[config.mk]
export PLATFORM = asap7
export DESIGN_NAME = shift_register_sequencer
export DESIGN_NICKNAME = d
export VERILOG_FILES = /design/src/rtl/shift_register_sequencer_pkg.sv /design/src/rtl/shift_register_sequencer_step.sv /design/src/rtl/shift_register_sequencer.sv
export SDC_FILE = /design/constraint.sdc
export NUM_CORES = 1
export LEC_CHECK = 0
export BUFFER_PORTS_ARGS = -buffer_cell BUFx3_ASAP7_75t_R
export CORE_ASPECT_RATIO = 1.25
export CORE_MARGIN = 1
export CORE_UTILIZATION = 53
export CORNER = WC
export DETAILED_ROUTE_END_ITERATION = 6
export GPL_TIMING_DRIVEN = 0
export PLACE_DENSITY = 0.85
export SLEW_MARGIN = 20
export SYNTH_ARGS = -nofsm -noshare
export SYNTH_HDL_FRONTEND = slang
export SYNTH_SLANG_ARGS = --single-unit
[constraint.sdc]
# times in ps, capacitances in fF
create_clock -name clockPulse -period 490 [get_ports clockPulse]
set_input_delay 73.5 -clock clockPulse [delete_from_list [all_inputs] [get_ports clockPulse]]
set_output_delay 73.5 -clock clockPulse [all_outputs]
set_load 2 [all_outputs]
[src/rtl/shift_register_sequencer_pkg.sv]
// Shared encodings for the counted-shift sequencer: shift modes, direction and FSM states.
package shift_register_sequencer_pkg;

    typedef enum logic [1:0] {
        MODE_LOGIC = 2'b00,
        MODE_ROT   = 2'b01,
        MODE_ARITH = 2'b10,
        MODE_RSVD  = 2'b11
    } shiftMode_t;

    typedef enum logic {
        DIR_RIGHT = 1'b0,
        DIR_LEFT  = 1'b1
    } shiftDir_t;

    typedef enum logic [1:0] {
        IDLE  = 2'b00,
        SHIFT = 2'b01,
        DONE  = 2'b10
    } seqState_t;

endpackage

[src/rtl/shift_register_sequencer_step.sv]
// Combinational single-step shifter: next register value and the bit shifted out.
module shift_step_unit
    import shift_register_sequencer_pkg::*;
#(
    parameter int unsigned WIDTH = 8
) (
    input  logic [WIDTH-1:0] d,
    input  shiftDir_t        dir,
    input  shiftMode_t       mode,
    input  logic             ShiftInput,
    output logic [WIDTH-1:0] nextD,
    output logic             outBit
);

    logic fillBit;

    always_comb begin
        fillBit = ShiftInput;
        nextD   = d;
        outBit  = 1'b0;
        if (dir == DIR_RIGHT) begin
            // Reserved mode falls through to logical fill.
            case (mode)
                MODE_ROT:   fillBit = d[0];
                MODE_ARITH: fillBit = d[WIDTH-1];
                default:    fillBit = ShiftInput;
            endcase
            nextD  = {fillBit, d[WIDTH-1:1]};
            outBit = d[0];
        end else begin
            case (mode)
                MODE_ROT:   fillBit = d[WIDTH-1];
                MODE_ARITH: fillBit = 1'b0;
                default:    fillBit = ShiftInput;
            endcase
            nextD  = {d[WIDTH-2:0], fillBit};
            outBit = d[WIDTH-1];
        end
    end

endmodule

[src/rtl/shift_register_sequencer.sv]
// Universal shift register with a counted-shift sequencer and Busy/Done handshake.
module shift_register_sequencer
    import shift_register_sequencer_pkg::*;
#(
    parameter int unsigned WIDTH = 8,
    parameter int unsigned CNT_W = 4
) (
    input  logic             clockPulse,
    input  logic             Reset,
    input  logic             ParallelLoad,
    input  logic [WIDTH-1:0] Data,
    input  logic             Start,
    input  logic             Dir,
    input  logic [1:0]       Mode,
    input  logic [CNT_W-1:0] Count,
    input  logic             ShiftInput,
    output logic [WIDTH-1:0] dataBus,
    output logic             ShiftOutput,
    output logic             Busy,
    output logic             Done
);

    seqState_t        state;
    shiftDir_t        cmdDir;
    shiftMode_t       cmdMode;
    logic [CNT_W-1:0] stepCnt;
    logic [WIDTH-1:0] nextD;
    logic             outBit;

    shift_step_unit #(.WIDTH(WIDTH)) stepUnit (
        .d          (dataBus),
        .dir        (cmdDir),
        .mode       (cmdMode),
        .ShiftInput (ShiftInput),
        .nextD      (nextD),
        .outBit     (outBit)
    );

    always_ff @(posedge clockPulse) begin
        if (Reset) begin
            dataBus     <= '0;
            ShiftOutput <= 1'b0;
            Busy        <= 1'b0;
            Done        <= 1'b0;
            state       <= IDLE;
            stepCnt     <= '0;
            cmdDir      <= DIR_RIGHT;
            cmdMode     <= MODE_LOGIC;
        end else if (ParallelLoad) begin
            dataBus <= Data;
            Busy    <= 1'b0;
            Done    <= 1'b0;
            state   <= IDLE;
        end else begin
            case (state)
                SHIFT: begin
                    dataBus     <= nextD;
                    ShiftOutput <= outBit;
                    stepCnt     <= stepCnt - 1'b1;
                    if (stepCnt == CNT_W'(1)) begin
                        state <= DONE;
                        Busy  <= 1'b0;
                        Done  <= 1'b1;
                    end
                end
                default: begin
                    // IDLE and DONE both accept a new command, giving back-to-back issue.
                    Busy  <= 1'b0;
                    Done  <= 1'b0;
                    state <= IDLE;
                    if (Start) begin
                        cmdDir  <= shiftDir_t'(Dir);
                        cmdMode <= shiftMode_t'(Mode);
                        stepCnt <= Count;
                        if (Count != '0) begin
                            state <= SHIFT;
                            Busy  <= 1'b1;
                        end else begin
                            state <= DONE;
                            Done  <= 1'b1;
                        end
                    end
                end
            endcase
        end
    end

endmodule
==> results.md, run 1 <==
* Total gr overflow at 0
* Ranking of synthesized cells by area: DFFHQNx1 (29%), OA211x2 (14%), NAND2x1 (8.2%)
* Pwr Density at 3900 nW/um2
* Run status: finished clean
* Total power at 87.3 uW
* Starting DRT DRC Count at 29
* Worst skew pair latency at 69 ps
* Most frequent cell after synthesis: OA211x2
* Critical path launch point type: register
* Fill cell count at 177
* Post-CTS sizing at 0
* Yosys warns at 1
* First-pass GRT wire length at 598 um
* Maxcap violations at 0
* Post-synth ARST share at 0%
* CTS root buf: BUFx2
* Count of mapped cells out of synthesis at 147
* RSZ-0062 raised after global routing: false
* M4 wire len at 36 um
* Clock transition at path regs at 52 ps
* Initial DRT Pass Iterations at 2
* # clock sinks at 18
* Number of global-route vias before repair at 1367
* Synth Cell Area at 18.1 um2
* N_diodes at 0
* Fin util at 69.6%
* Critical Path RT at 560 ps
* P_leak at 0.311 uW
* DRT antenna net count at 0
* Synth top area share at 29.0%
* Total core area at 32.2 um2
* Final period util at 77.4%
* Reg area at 5.25 um2
* Slew HR at 73.8%
* DP Area at 22.1 um2
* Yosys top cell by area: DFFHQNx1
* Routed wire per std cell at 1.63 um
* Vias per cell at 6.23
* Postcts setup bufs at 0
* Maximum vdd drop at 2.63 mV
* M3 wire len at 187 um
* DP Worst Slack at 115 ps
* Yosys cell types at 29
* Fraction of layout cells with a size suffix above 1 at 52.5%
* Final number of setup-violating endpoints at 0
* Die ar. at 61.7 um2
* Fin nets at 202
* Area growth, synth to finish at 23.8%
* Hold buffers post-CTS at 0
* Ys flop type: DFFHQNx1
* Fin. Hold Viols at 0
* Max Clk Rate at 2640 MHz
* H-tree depth at 1
* # DRC at 0
* Synth top cells by count: OA211x2 (21), DFFHQNx1 (18), NAND2x1 (17)
* Critical path class: reg2reg
* Max Root-Sink Buffers at 2
* Die width at 7.23 um
* Post-layout min period at 379 ps
* # rows at 23
* Syn_nets at 167
* Design area at 22.4 um2
* Seq/Total Area, Yosys at 29.0%
* Die Span Y at 8.53 um
* Worst slew pin tran at 83.8 ps
* Yosys reg bits at 18
* Hold WC Path Type: in2reg
* Initial Util at 56.2%
* M2 WL at 129 um
* GP Congestion at 0.480
* PnR worst setup slack at 111 ps
* Vias at 1415
* Total CTS buffers at 3
* TNS Setup at 0 ps
* Area occupied by multi-input gates at 9.36 um2
* IO Port Bufs at 30
* Routed WL at 371 um
* Crit path DAT at 449 ps
* Largest net degree at the start of global routing at 11
* DP HPWL at 288 um
* Total Routing Usage GR at 7.74%
* CP Capture Type: register
* Clock skew at 7.06 ps
* Ports at 31
* Syn_area_per_cell at 0.123 um2
* Final Slew Violations at 0
* CP max FO at 10
* CTS tree: done
==> report_power, final <==
part           switching, uW  internal (uW)
logic                   11.6           17.3
registers               2.39           36.8
clock network           11.0           7.82
total                   25.0           61.9
==> metal layers <==
layer	vias to the layer above	global-route usage, %	share of wire [%]
M5	0	2.88	4.6
M1	560	-	-
M2	741	15.2	35
M6	0	0	0
M7	-	0	0
M3	97	17.0	50
M4	17	2.35	9.7
==> worst paths after layout <==
path | startpoint | endpoint | slack, ps | depth (start not counted)
worst max-delay path | cmdDir | dataBus[2] | 111 | 8
worst min-delay path | Reset | dataBus[0] | 14 | 2
worst max register to register | cmdDir | dataBus[2] | 111 | 8
worst min register to register | ShiftOutput | ShiftOutput | 86 | 1
==> metrics by stage <==
step / std cells / hold slack [ps]
after global routing: 227 / 12.4
after global placement: 223 / 85.9
after detailed placement: 223 / 87.5
final: 227 / 14.2
after CTS: 227 / 13.8
after floorplan: 147 / 64.8
==> cell usage in the layout, fill, tap and decap left out, drive strengths merged <==
| cell type | netlist | routed |
|---|---|---|
| BUF | 21 | 55 |
| OA211 | 21 | 21 |
| DFFHQN | 18 | 18 |
| INV | 18 | 18 |
| NAND2 | 17 | 17 |
| OR3 | 10 | 10 |
| AND2 | 8 | 8 |
| AND3 | 5 | 5 |
| AO21 | 5 | 5 |
| AND4 | 4 | 4 |
| NOR2 | 3 | 3 |
| OAI21 | 3 | 3 |
| XNOR2 | 2 | 2 |
| OA22 | 2 | 2 |
| OA21 | 2 | 2 |
| OR4 | 2 | 2 |
| XOR2 | 1 | 1 |
| AO221 | 1 | 1 |
| AOI21 | 1 | 1 |
| OR2 | 1 | 1 |
| AOI22 | 1 | 1 |
| AOI211 | 1 | 1 |
==> worst max-delay path, stage by stage (launching register included) <==
cell and delay (ps):
DFFHQNx1 100, BUFx12f 40, INVx8 15, BUFx12f 26
NAND2x1 11, OA211x2 55, OR3x1 45, OA211x2 58
BUFx6f 27
==> area by class of cell <==
| cell class | instances | area share [%] |
|---|---|---|
| plain buffers | 21 | 11.4 |
| repair buffers | 30 | 11.7 |
| well taps | 46 | 5.99 |
| clock buffers | 4 | 1.50 |
| flip-flops and latches | 18 | 23.4 |
| multi-input cells | 90 | 41.8 |
| inverters | 18 | 4.17 |
==> cells by family (layout without fill, tap and decap cells) <==
family / count (synthesis) / after routing / share of synthesized area [%]
xor+xnor: 3 / 3 / 2.66
flops: 18 / 18 / 29.0
simple gates: 50 / 50 / 25.2
compound gates: 37 / 37 / 23.9
buf+inv: 39 / 73 / 19.3
==> flip-flops by register name, summed over array words and instances, names as in the netlist <==
signal / count
dataBus: 8
stepCnt: 4
cmdMode: 2
Done: 1
ShiftOutput: 1
cmdDir: 1
state: 1
Note: power is estimated with default switching activity, not from simulation.
==> run 2: changes to the inputs <==
--- a/config.mk
+++ b/config.mk
@@ -8,11 +8,11 @@
 export BUFFER_PORTS_ARGS = -buffer_cell BUFx3_ASAP7_75t_R
 export CORE_ASPECT_RATIO = 1.25
 export CORE_MARGIN = 1
-export CORE_UTILIZATION = 53
+export CORE_UTILIZATION = 49
 export CORNER = WC
 export DETAILED_ROUTE_END_ITERATION = 6
 export GPL_TIMING_DRIVEN = 0
-export PLACE_DENSITY = 0.85
+export PLACE_DENSITY = 0.83
 export SLEW_MARGIN = 20
 export SYNTH_ARGS = -nofsm -noshare
 export SYNTH_HDL_FRONTEND = slang
==> constraint.sdc (replaced) <==
# times in ps, capacitances in fF
create_clock -name clockPulse -period 320 [get_ports clockPulse]
set_input_delay 48 -clock clockPulse [delete_from_list [all_inputs] [get_ports clockPulse]]
set_output_delay 48 -clock clockPulse [all_outputs]
set_load 2 [all_outputs]
==> run 2 against run 1 <==
The flow now finishes with violations (negative setup slack). Clock skew is 0.93 ps lower. Clock power is 25% higher. Sequential cell count stayed put. Via count is 2.8% higher. Core utilization is 3.0 points lower. Wire length is 8.9% higher. Clock-buffer cell count is 1 lower. First-iteration DRC count stayed put. Critical endpoint unchanged. Highest routed layer unchanged.
==> results.md, run 2 (same netlist as run 1, synthesis figures left out) <==
* Total Routing Usage GR at 7.59% (was 7.74%)
* Most frequent cells in the layout: BUFx3 (34), OA211x2 (21), DFFHQNx1 (18), INVx1 (15) (was BUFx3 (31), OA211x2 (21), DFFHQNx1 (18), NAND2x1 (17), INVx1 (16))
* Final Slew Violations at 0 (unchanged)
* Most common cell after layout, fill and taps aside: BUFx3 (unchanged)
* CP max FO at 6 (was 10)
* Area growth, synth to finish at 28.7% (was 23.8%)
* Vias at 1455 (was 1415)
* # rows at 24 (was 23)
* Fin. Hold Viols at 0 (unchanged)
* Maximum vdd drop at 2.86 mV (was 2.63 mV)
* Routed wire per std cell at 1.73 um (was 1.63 um)
* Critical Path RT at 385 ps (was 560 ps)
* GP Congestion at 0.491 (was 0.480)
* CP Capture Type: register (unchanged)
* Critical path class: reg2reg (unchanged)
* Worst slew pin tran at 89.5 ps (was 83.8 ps)
* Total CTS buffers at 3 (unchanged)
* Number of global-route vias before repair at 1417 (was 1367)
* First-pass GRT wire length at 635 um (was 598 um)
* CTS tree: done (unchanged)
* Total core area at 35.0 um2 (was 32.2 um2)
* P_leak at 0.332 uW (was 0.311 uW)
* Critical path launch point type: register (unchanged)
* Initial DRT Pass Iterations at 2 (unchanged)
* Slew HR at 72.0% (was 73.8%)
* # DRC at 0 (unchanged)
* Fin nets at 207 (was 202)
* CTS root buf: BUFx2 (unchanged)
* Largest net degree at the start of global routing at 11 (unchanged)
* Ports at 31 (unchanged)
* Run status: finished with violations (was finished clean)
* Regs by FF count: dataBus (8), stepCnt (4), cmdMode (2) (unchanged)
* Die width at 7.44 um (was 7.23 um)
* DRT antenna net count at 0 (unchanged)
* H-tree depth at 1 (unchanged)
* Failing checks: negative setup slack
* Maxcap violations at 0 (unchanged)
* Pwr Density at 5620 nW/um2 (was 3900 nW/um2)
* Clock transition at path regs at 49 ps (was 52 ps)
* TNS Setup at -150 ps (was 0 ps)
* Fraction of layout cells with a size suffix above 1 at 57.3% (was 52.5%)
* Initial Util at 51.7% (was 56.2%)
* Top reg by flops: dataBus (unchanged)
* # clock sinks at 18 (unchanged)
* Die Span Y at 8.79 um (was 8.53 um)
* Die ar. at 65.4 um2 (was 61.7 um2)
* Worst skew pair latency at 67 ps (was 69 ps)
* Largest register FFs at 8 (unchanged)
* Hold WC Path Type: in2reg (unchanged)
* Clock skew at 6.13 ps (was 7.06 ps)
* Vias per cell at 6.24 (was 6.23)
* Fin Hold WS at 6.93 ps (was 14.2 ps)
* Final period util at 107% (was 77.4%)
* Routed WL at 404 um (was 371 um)
* Starting DRT DRC Count at 29 (unchanged)
* Max Root-Sink Buffers at 2 (unchanged)
* Crit path DAT at 407 ps (was 449 ps)
* IO Port Bufs at 30 (unchanged)
* Post-layout min period at 343 ps (was 379 ps)
* Total gr overflow at 0 (unchanged)
* PnR worst setup slack at -22.7 ps (was 111 ps)
* DP HPWL at 293 um (was 288 um)
* Final number of setup-violating endpoints at 10 (was 0)
* Max Clk Rate at 2920 MHz (was 2640 MHz)
* RSZ-0062 raised after global routing: true (was false)
* N_diodes at 0 (unchanged)
-- run 2: cell count changes in the layout (fill, tap and decap cells not counted), sizes merged --
cell  before  now
BUF       55   59
-- run 2: final timing paths --
kind / cells after the start / slack, ps / to / startpoint
worst max register to register: 7 / -23 / dataBus[2] / cmdDir
worst min-delay path: 3 / 7 / dataBus[0] / Data[0]
worst max-delay path: 7 / -23 / dataBus[2] / cmdDir
worst min register to register: 1 / 88 / ShiftOutput / ShiftOutput
-- run 2: power by group --
| part | internal, uW | leakage, uW | switching, uW |
|---|---|---|---|
| registers | 56.4 | 0.0499 | 3.57 |
| clock network | 7.61 | 0.00283 | 16.0 |
| logic | 28.0 | 0.279 | 19.0 |
-- run 2: metal layers --
layer  track usage (%)  vias to the layer above  wire (um)
M3                17.3                       91        220
M5                2.22                        0         13
M1                   -                      569          -
M6                   0                        0          0
M4                2.29                       17         34
M7                   0                        -          0
M2                14.5                      778        136
-- run 2: area by class of cell --
| type | instances | area (um2) |
|---|---|---|
| Buffer | 10 | 1.43 |
| Clock buffer | 3 | 0.219 |
| Fill cell | 191 | 11.7 |
| Inverter | 18 | 0.948 |
| Multi-Input combinational cell | 90 | 9.68 |
| Sequential cell | 18 | 5.25 |
| Tap cell | 48 | 1.40 |
| Timing Repair Buffer | 46 | 4.36 |
-- run 2: critical path, cell delays in order (launching register included) --
cell and delay, ps:
DFFHQNx1 88, BUFx12 47, INVx8 16, BUFx12f 26
NAND2x2 10, OA211x2 52, OR3x1 45, OA211x2 53
-- run 2: through the flow --
stage | total power (uW) | std cells | cell area [um2] | setup slack, ps | util, %
after detailed placement | 107 | 225 | 22.1 | -46.9 | 63.2
after global placement | 106 | 225 | 22.1 | -46.7 | 63.2
after global routing | 134 | 233 | 23.3 | -27.8 | 66.5
after CTS | 129 | 229 | 22.7 | -21.4 | 64.9
final | 131 | 233 | 23.3 | -22.7 | 66.5
after floorplan | 95.2 | 147 | 18.1 | -37.4 | -
-- run 2: repair_timing --
| action | 4_1_cts | 5_1_grt |
|---|---|---|
| gates resized for setup | 13 | 10 |
| gates cloned | 2 | 0 |
| endpoints found under the hold margin | 2 | 0 |
| hold buffers | 1 | 0 |
| setup endpoints to repair | 15 | 14 |
| setup buffers | 9 | 4 |
| pin swaps | 22 | 18 |
==> run 3: changes to the inputs <==
--- a/config.mk
+++ b/config.mk
@@ -6,13 +6,16 @@
 export NUM_CORES = 1
 export LEC_CHECK = 0
 export BUFFER_PORTS_ARGS = -buffer_cell BUFx3_ASAP7_75t_R
+export CAP_MARGIN = 20
 export CORE_ASPECT_RATIO = 1.25
 export CORE_MARGIN = 1
 export CORE_UTILIZATION = 49
 export CORNER = WC
+export CTS_CLUSTER_DIAMETER = 20
 export DETAILED_ROUTE_END_ITERATION = 6
 export GPL_TIMING_DRIVEN = 0
 export PLACE_DENSITY = 0.83
+export REMOVE_ABC_BUFFERS = 1
 export SLEW_MARGIN = 20
 export SYNTH_ARGS = -nofsm -noshare
 export SYNTH_HDL_FRONTEND = slang
==> run 3 against run 2 <==
The run still ends with negative setup slack unresolved. Design area shrank 11%. Wire length fell by 11%. Sequential share of layout area up 2.9 points. Largest power group unchanged.
==> results.md, run 3 (same netlist as run 1, synthesis figures left out) <==
* Placed insts at 204 (was 225)
* Die Span Y at 8.79 um (unchanged)
* M3 wire len at 186 um (was 220 um)
* Most frequent cells in the layout: BUFx3 (31), OA211x2 (21), DFFHQNx1 (17), INVx1 (16), NAND2x1 (16) (was BUFx3 (34), OA211x2 (21), DFFHQNx1 (18), INVx1 (15))
* Reg area at 5.26 um2 (was 5.25 um2)
* Total gr overflow at 0 (unchanged)
* Die ar. at 65.4 um2 (unchanged)
* Vias per cell at 6.35 (was 6.24)
* Post-layout min period at 330 ps (was 343 ps)
* Clock skew at 5.35 ps (was 6.13 ps)
* Critical Path RT at 388 ps (was 385 ps)
* Critical path launch point type: register (unchanged)
* Area growth, synth to finish at 14.5% (was 28.7%)
* Routed WL at 361 um (was 404 um)
* Final period util at 103% (was 107%)
* Initial DRT Pass Iterations at 2 (unchanged)
* N_diodes at 0 (unchanged)
* RSZ-0062 raised after global routing: true (unchanged)
* Max Root-Sink Buffers at 2 (unchanged)
* # rows at 24 (unchanged)
* Layout Cells excl Fill at 217 (was 233)
* # clock sinks at 18 (unchanged)
* Fill cell count at 213 (was 191)
* Slew HR at 58.9% (was 72.0%)
* Area occupied by multi-input gates at 9.42 um2 (was 9.68 um2)
* Critical path class: reg2reg (unchanged)
* Slowest cell on crit path: DFFHQNx1 (unchanged)
* Worst slew pin tran at 132 ps (was 89.5 ps)
* H-tree depth at 1 (unchanged)
* IO Port Bufs at 30 (unchanged)
* Buf/Inv on CP at 1 (was 3)
* Max Clk Rate at 3030 MHz (was 2920 MHz)
* Regs by FF count: dataBus (8), stepCnt (4), cmdMode (2) (unchanged)
* Final number of setup-violating endpoints at 11 (was 10)
* CP dominant cell by count: OA211x2 (unchanged)
* M2 WL at 119 um (was 136 um)
* Pwr Density at 6150 nW/um2 (was 5620 nW/um2)
* Crit path max-delay family: compound AO/OA/AOI/OAI gates (unchanged)
* CP cell instances: INVx4 -> AND2x4 -> OA211x2 -> OR3x1 -> OA211x2 (was BUFx12 -> INVx8 -> BUFx12f -> NAND2x2 -> OA211x2 -> OR3x1 -> OA211x2)
* Most common cell after layout, fill and taps aside: BUFx3 (unchanged)
* Initial Util at 51.7% (unchanged)
* Total power at 127 uW (was 131 uW)
* DRT antenna net count at 0 (unchanged)
* Hold WC Path Type: in2reg (unchanged)
* Largest net degree at the start of global routing at 16 (was 11)
* Delay of the slowest cell on the worst path at 103 ps (was 88 ps)
* DP HPWL at 265 um (was 293 um)
* Fin Hold WS at 10.0 ps (was 6.93 ps)
* CP Capture Type: register (unchanged)
* Maximum vdd drop at 2.74 mV (was 2.86 mV)
* Die width at 7.44 um (unchanged)
* Routed wire per std cell at 1.66 um (was 1.73 um)
* Failing checks: negative setup slack (unchanged)
* Final Slew Violations at 0 (unchanged)
* # DRC at 0 (unchanged)
* Total core area at 35.0 um2 (unchanged)
* Fin nets at 190 (was 207)
* Run status: finished with violations (unchanged)
* Number of global-route vias before repair at 1410 (was 1417)
* M4 wire len at 29 um (was 34 um)
* First-pass GRT wire length at 593 um (was 635 um)
* CTS root buf: BUFx2 (unchanged)
* Maxcap violations at 0 (unchanged)
* CP max FO at 11 (was 6)
* Ports at 31 (unchanged)
* Worst skew pair latency at 68 ps (was 67 ps)
* Total Routing Usage GR at 6.93% (was 7.59%)
* Fraction of layout cells with a size suffix above 1 at 50.3% (was 57.3%)
* Fin. Hold Viols at 0 (unchanged)
* P_leak at 0.257 uW (was 0.332 uW)
* Starting DRT DRC Count at 12 (was 29)
* Crit path DAT at 398 ps (was 407 ps)
* Total CTS buffers at 3 (unchanged)
* Vias at 1377 (was 1455)
* Largest register FFs at 8 (unchanged)
* GP Congestion at 0.479 (was 0.491)
* Clock transition at path regs at 50 ps (was 49 ps)
* PnR worst setup slack at -9.53 ps (was -22.7 ps)
* Top reg by flops: dataBus (unchanged)
* CTS tree: done (unchanged)
-- run 3: cell count changes in the layout (fill, tap and decap cells not counted), sizes merged --
| cell | before | now |
|---|---|---|
| BUF | 59 | 43 |
-- run 3: what timing repair did --
item,in CTS,in global routing
gates resized for setup,2,2
setup endpoints to repair,13,12
pin swaps,4,0
setup buffers,7,0
hold endpoints to repair,2,1
cloned,0,0
hold buffers,1,1
-- run 3: layer usage --
| metal | vias to the layer above | global-route usage (%) | part of all wire (%) |
|---|---|---|---|
| M7 | - | 0 | 0 |
| M4 | 18 | 1.48 | 8.0 |
| M1 | 536 | - | - |
| M6 | 0 | 0 | 0 |
| M2 | 732 | 13.0 | 33 |
| M3 | 91 | 15.0 | 52 |
| M5 | 0 | 3.94 | 6.9 |
-- run 3: tightest hold or removal path, cell delays in order --
cell and delay (ps):
BUFx2 19, BUFx3 26, AOI21x1 12
-- run 3: layout make-up --
cell class              instances  share of cell area, %
clock buffers                   4                   1.62
inverters                      18                   4.50
multi-input cells              90                   45.5
flip-flops and latches         18                   25.4
well taps                      48                   6.76
repair buffers                 39                   16.3
-- run 3: through the flow --
stage / utilization [%] / instance area, um2 / setup slack [ps] / setup TNS [ps]
finish: 59.2 / 20.7 / -9.53 / -63.3
global route: 59.2 / 20.7 / -15.9 / -131
CTS: 58.8 / 20.6 / -11.4 / -55.6
detailed placement: 55.9 / 19.6 / -78.1 / -499
global placement: 55.9 / 19.6 / -70.0 / -456
floorplan: - / 15.5 / -47.1 / -257
-- run 3: worst paths after layout --
kind                                   from           to  slack (ps)  cells after the start
worst max-delay path               state[0]   dataBus[3]         -10                      5
worst min-delay path                  Reset   dataBus[0]          10                      3
worst max register to register     state[0]   dataBus[3]         -10                      5
worst min register to register  ShiftOutput  ShiftOutput          88                      1
-- run 3: report_power, final --
part           switching [uW]  internal (uW)  leakage (uW)
sequential               3.73           56.4        0.0504
clock                    17.0           12.0       0.00471
combinational            16.5           21.5         0.202
